$ cat config.mk
export PLATFORM = asap7
export DESIGN_NAME = nibble_packer
export DESIGN_NICKNAME = d
export VERILOG_FILES = /design/src/rtl/nibble_packer.sv
export SDC_FILE = /design/constraint.sdc
export NUM_CORES = 1
export LEC_CHECK = 0
export BUFFER_PORTS_ARGS = -buffer_cell BUFx2_ASAP7_75t_R
export CAP_MARGIN = 20
export CORE_MARGIN = 1.2
export CORE_UTILIZATION = 40
export CORNER = TC
export CTS_BUF_LIST = BUFx16f_ASAP7_75t_R
export CTS_CLUSTER_SIZE = 40
export DETAILED_ROUTE_END_ITERATION = 12
export GPL_TIMING_DRIVEN = 0
export PLACE_DENSITY = 0.68
export SLEW_MARGIN = 10
export SYNTH_ARGS = -nofsm -noshare
export SYNTH_HDL_FRONTEND = slang
export SYNTH_SLANG_ARGS = --single-unit
$ cat constraint.sdc
# times in ps, capacitances in fF
create_clock -name clk -period 490 [get_ports clk]
set_input_delay 49 -clock clk [delete_from_list [all_inputs] [get_ports clk]]
set_output_delay 49 -clock clk [all_outputs]
set_load 0.5 [all_outputs]
$ cat src/rtl/nibble_packer.sv
// Packs a stream of 4-bit nibbles LSB-first into NIBBLES-wide words on a valid/ready port.
// in_last closes a partial word early; word_cnt counts words handed off since reset.
module nibble_packer #(
  parameter int unsigned NIBBLES = 4
) (
  input  logic                             clk,
  input  logic                             rst,
  input  logic                             in_valid,
  output logic                             in_ready,
  input  logic [3:0]                       in_data,
  input  logic                             in_last,
  output logic                             out_valid,
  input  logic                             out_ready,
  output logic [4*NIBBLES-1:0]             out_data,
  output logic [$clog2(NIBBLES+1)-1:0]     out_count,
  output logic [15:0]                      word_cnt
);

  localparam int unsigned WW = 4 * NIBBLES;
  localparam int unsigned AW = 4 * (NIBBLES - 1);
  localparam int unsigned IW = $clog2(NIBBLES);
  localparam int unsigned CW = $clog2(NIBBLES + 1);

  logic [IW-1:0] idx;
  logic [AW-1:0] acc;
  logic          accept;
  logic          complete;
  logic          handoff;
  logic [WW-1:0] word;
  logic [AW-1:0] acc_ins;

  assign in_ready = !rst && (!out_valid || out_ready);
  assign accept   = in_valid && in_ready;
  assign complete = accept && (in_last || (idx == IW'(NIBBLES - 1)));
  assign handoff  = out_valid && out_ready;

  // acc slots at or above idx are always zero, so OR-ing the new nibble in is enough
  always_comb begin
    word    = {4'b0000, acc} | (WW'(in_data) << {idx, 2'b00});
    acc_ins = acc | (AW'(in_data) << {idx, 2'b00});
  end

  always_ff @(posedge clk) begin
    if (rst) begin
      idx       <= '0;
      acc       <= '0;
      out_valid <= 1'b0;
      out_data  <= '0;
      out_count <= '0;
      word_cnt  <= '0;
    end else begin
      if (handoff) begin
        word_cnt  <= word_cnt + 16'd1;
        out_valid <= 1'b0;
      end
      // a completing accept overrides the drop above, giving bubble-free back-to-back words
      if (complete) begin
        out_data  <= word;
        out_count <= CW'(idx) + CW'(1);
        out_valid <= 1'b1;
        idx       <= '0;
        acc       <= '0;
      end else if (accept) begin
        acc <= acc_ins;
        idx <= idx + IW'(1);
      end
    end
  end

endmodule
==> results of run 1 <==
## Yosys cell counts
cell       n  area, um^2
BUFx3      7       0.612
INVx1     55        2.41
NAND2x1    1      0.0875
OR5x1      3       0.350
DFFHQNx1  50        14.6
AO32x1     5       0.583
OR3x1      7       0.612
OR2x2      9       0.787
OR4x1      6       0.612
XNOR2x1    1       0.175
AND3x4     1       0.204
AND3x1    10       0.875
AND3x2     1       0.102
XNOR2x2    3       0.481
AND4x1     5       0.510
BUFx6f     1       0.146
AO31x2     1       0.233
OR4x2      1       0.117
OR2x4      1       0.117
NOR2x1     4       0.350
OAI21x1    4       0.467
NOR3x1     1       0.160
AND5x2     1       0.292
AND2x2    17        1.49
AND5x1     4       0.467
OR2x6      1       0.175
OA21x2     9       0.919
OA211x2   17        1.98
OA31x2     1       0.219
AO21x1    36        3.15
AOI21x1    2       0.233
BUFx2      5       0.365
## flip-flops by register name, summed over array words and instances, names as in the netlist
signal	count
word_cnt	16
out_valid	1
out_data	16
out_count	3
idx	2
acc	12
## critical path, cell delays in order
cell and delay (ps):
BUFx3 22, INVx1 25, BUFx2 38, BUFx2 37, AND2x2 25, BUFx2 17
## cell type report
| type | count | area, um^2 |
|---|---|---|
| Clock buffer | 7 | 2.25 |
| Fill cell | 445 | 39.8 |
| Tap cell | 66 | 1.92 |
| Sequential cell | 50 | 14.6 |
| Timing Repair Buffer | 44 | 3.21 |
| Buffer | 13 | 1.12 |
| Clock inverter | 1 | 0.321 |
| Inverter | 55 | 2.41 |
| Multi-Input combinational cell | 152 | 15.7 |
## power by group through the flow
| stage | combinational [uW] | sequential [uW] | clock, uW |
|---|---|---|---|
| final | 25.7 | 127 | 150 |
| after global routing | 27.3 | 127 | 155 |
| after detailed placement | 25.9 | 130 | 0 |
| after CTS | 26.0 | 127 | 151 |
| after floorplan | 19.1 | 130 | 0 |
| after global placement | 25.8 | 130 | 0 |
## cell families (layout without fill, tap and decap cells)
group                     Yosys count  after routing  share of synthesized area
AOI/OAI and AO/OA                  75             75                      0.230
xor gates and xnor gates            4              4                     0.0194
buffers and inverters              68            120                      0.104
DFF                                50             50                      0.431
and+or+nand+nor                    73             73                      0.216
## worst max path at each step
stage	startpoint	to	slack [ps]
2_1_floorplan	out_valid	idx[1]	254
3_3_place_gp	rst	in_ready	224
3_5_place_dp	rst	in_ready	223
4_1_cts	rst	in_ready	224
5_1_grt	rst	in_ready	213
6_report	rst	in_ready	226
## metal layers
metal	track usage	up-vias
M1	-	1014
M2	0.131	1296
M3	0.120	85
M4	0.0227	29
M5	0.0215	0
M6	0	0
M7	0	-
## metrics by stage
step                      hold slack, ps  std cells  power [uW]
after floorplan                     60.3        270         149
after global placement              63.2        380         156
after detailed placement            63.7        380         156
after CTS                           26.2        388         304
after global routing                27.7        388         309
final                               26.2        388         303
==> impl_metrics.ini, run 1 <==
[status]
status = finished clean

[critical_path]
crit_type = input pin to output pin
ff2ff_setup_slack_ps = 240
worstPathArrival_ps = 215
end_kind = output pin
cp_max_fo = 10
cp-start-kind = input pin
rr_worst_depth = 5
worstReg2RegEnd = acc[3]
reg2reg_from = out_valid
critPathRequiredTime_ps = 441

[cts]
cts-buffers-inserted = 5
cts_root_buf = BUFx16f
cts_setup_buffers = 0
clkTransAtPathRegs_ps = 12
cts_tree = built
insertion_delay_ps = 42
clock_sinks = 50
ctsHoldBuffers = 0
htree_num_levels = 2
ctsResizeCount = 0
clk_path_buf_depth = 2

[detailed_routing]
dr.max_layer_used = M5
wl_um = 646
drt_first_pass_iters = 2
routedWlPerCell_um = 1.66
drtIter0Drc = 41
drc = 0
wl_m3_um = 306
wl_m2_um = 267
post_drt_via_cell_ratio = 6.25
ant_nets = 0
dr_wl_m4_um = 46
vias = 2424

[hold_path]
hold_end = out_valid
worstHoldStart = rst
hold_path.class = input pin to flop
hold_path_depth = 2

[power]
p_seq_frac = 0.420
p_switching_uw = 63.8
pwr-share-comb = 0.085
internal-power_uw = 239
clockPowerShare = 0.495
ir_worst_vdd_mv = 2.84
swShare = 0.211
p_per_area_nw_per_um2 = 7290
p_leak_uw = 0.0413

[synth]
syn-cell-area_um2 = 33.9
yosysSeqAreaShare = 0.431
synth_cell_types = 32
synth_cells = 270
synth_warnings = 1
ys_seq_elements = 50
syn_area_per_cell_um2 = 0.125
syn_nets = 279

[flow_run]
maxCapViolCount = 0

[place]
portBuffers = 44
dp_worst_setup_slack_ps = 223
place_area_um2 = 39.0
gp_congestion = 0.525
dp_hpwl_um = 495

[global_route]
grt_pass1_vias = 2338
grt_max_degree = 18
grt_usage = 0.0604
grt-ovfl-total = 0
grt_first_pass_wirelength_mm = 1.07

[floorplan]
coreArea_um2 = 81.3
num_rows = 33
io_pins = 46
die_h_um = 11.6
die_x_um = 11.6
die-area_um2 = 135
initial_core_util = 0.416

[finish]
syn_to_final_growth_pct = 22.7
final_common_cell = INVx1
n_antenna_cell = 0
stdcell_area_um2 = 41.6
final_core_util = 0.511
layout_common_cells = 55 x INVx1, 50 x DFFHQNx1, 49 x BUFx2
layout.nets = 330
drive_gt1_frac = 0.398

[sta]
fin_setup_tns_ps = 0
timing.final.crit_share = 0.540
finalHoldViolCount = 0
max_freq_mhz = 3780
tightestPinTransition_ps = 62.2
period_needed_ps = 264
finalSetupViolations = 0
grt_setup_unrepaired = no
fin_ws_ps = 226
relSlewSlack = 0.806
slew_violations = 0
fin_skew_ps = 3.45
Power figures use the tool's default switching activity.
==> inputs of run 2 (changes only) <==
Settings changed: PLACE_DENSITY 0.68 to 0.7.
Clock period 490 ps to 240 ps, I/O delays scaled along.
==> impl_metrics.ini, run 2 (synthesis gave the netlist of run 1 again) <==
[cts]
cts_root_buf = BUFx16f
clk_path_buf_depth = 2
cts_tree = built
ctsHoldBuffers = 0
clock_sinks = 50
htree_num_levels = 2
insertion_delay_ps = 41
cts-buffers-inserted = 5
clkTransAtPathRegs_ps = 12

[power]
internal-power_uw = 463
clockPowerShare = 0.473
p_switching_uw = 131
p_per_area_nw_per_um2 = 14200
pwr-share-comb = 0.091
p_seq_frac = 0.436
swShare = 0.221
ir_worst_vdd_mv = 5.75
p_leak_uw = 0.0421

[detailed_routing]
dr_wl_m4_um = 50
ant_nets = 0
drt_first_pass_iters = 2
drtIter0Drc = 48
vias = 2449
wl_m3_um = 322
wl_um = 666
drc = 0
post_drt_via_cell_ratio = 6.23
wl_m2_um = 271
routedWlPerCell_um = 1.69

[sta]
finalSetupViolations = 0
grt_setup_unrepaired = yes
finalHoldViolCount = 0
fin_ws_ps = 5.12
hold_ws_ps = 1.67
tightestPinTransition_ps = 57.3
slew_violations = 0
fin_skew_ps = 3.29
fin_setup_tns_ps = 0
relSlewSlack = 0.821
max_freq_mhz = 4260
period_needed_ps = 235
timing.final.crit_share = 0.979

[floorplan]
coreArea_um2 = 81.3
initial_core_util = 0.416
die_x_um = 11.6
die-area_um2 = 135
die_h_um = 11.6
io_pins = 46
num_rows = 33

[global_route]
use_m2 = 0.134
grt_use_m4 = 0.0197
grt_usage = 0.0612
grt_first_pass_wirelength_mm = 1.09
use_m3 = 0.127
grt_pass1_vias = 2316
grt-ovfl-total = 0
grt-busiest-layer = M2
grt_max_degree = 18

[critical_path]
worstPathArrival_ps = 270
end_kind = flop
cp-start-kind = flop
crit_type = flop to flop
cp_max_fo = 10
critPathRequiredTime_ps = 275
rr_worst_depth = 5

[finish]
top_regs = out_data: 16 flops, word_cnt: 16 flops, acc: 12 flops
drive_gt1_frac = 0.413
syn_to_final_growth_pct = 23.8
layout_common_cells = 54 x INVx1, 50 x DFFHQNx1, 49 x BUFx2
final_common_cell = INVx1
layout.nets = 335
finalNonFillerCells = 393
nFillCells = 429
final_core_util = 0.515
n_antenna_cell = 0

[place]
gp_congestion = 0.526
portBuffers = 44
dp_hpwl_um = 504
dp.cells = 380
dp_worst_setup_slack_ps = -16.2

[flow_run]
maxCapViolCount = 0

[hold_path]
hold_path.class = input pin to flop
hold_path_depth = 2

[status]
status = finished clean
==> run 2: cell count changes in the layout (fill, tap and decap cells not counted) <==
cell          previous run  this run
BUFx3                    7        11
INVx3                    0         1
CKINVDCx5p33             1         0
BUFx6f                   1         2
INVx1                   55        54
NAND2x1                  1         0
NAND2x2                  0         1
CKINVDCx6p67             0         1
INVx2                    0         1
BUFx16f                  7         6
==> run 2: path summary, 6_finish.rpt <==
check,slack [ps],start,endpoint
max,5,out_valid,out_data[6]
min,2,rst,out_valid
max reg2reg,5,out_valid,out_data[6]
min reg2reg,64,out_data[14],out_data[14]
==> run 2: power by group through the flow <==
stage	logic [uW]	registers, uW	clock network [uW]
after floorplan	39.1	266	0
after global placement	52.6	266	0
after detailed placement	52.9	266	0
after CTS	54.2	260	282
after global routing	57.2	259	291
final	53.9	259	281
==> run 2: worst max-delay path, stage by stage, from the launching register on <==
cell      delay, ps
DFFHQNx1         62
OR2x4            43
AND3x4           35
BUFx3            29
AO21x1           25
OA211x2          34
==> run 2: final cells by class <==
| type | instances | area (um^2) | share of cell area |
|---|---|---|---|
| clock buffers | 6 | 1.92 | 0.0459 |
| well taps | 66 | 1.92 | 0.0459 |
| inverters | 55 | 2.42 | 0.0578 |
| repair buffers | 49 | 3.65 | 0.0870 |
| flip-flops and latches | 50 | 14.6 | 0.348 |
| clock inverters | 2 | 0.423 | 0.0101 |
| multi-input cells | 152 | 15.8 | 0.377 |
| plain buffers | 13 | 1.18 | 0.0282 |
==> run 2: layer usage <==
layer,vias up,part of all wire
M4,24,0.075
M5,0,0.032
M2,1290,0.41
M3,111,0.48
M7,-,0
M1,1024,-
M6,0,0
==> run 2: per-stage QoR <==
stage | cell area, um^2 | power (uW)
floorplan | 33.9 | 305
global placement | 39.0 | 319
detailed placement | 39.0 | 319
CTS | 41.5 | 596
global route | 41.9 | 608
finish | 41.9 | 594
==> run 2: timing repair <==
item                                    4_1_cts  5_1_grt
pin swaps                                     1        4
setup buffers                                 1        4
resized for setup                             2        1
endpoints found under the setup margin       19       21
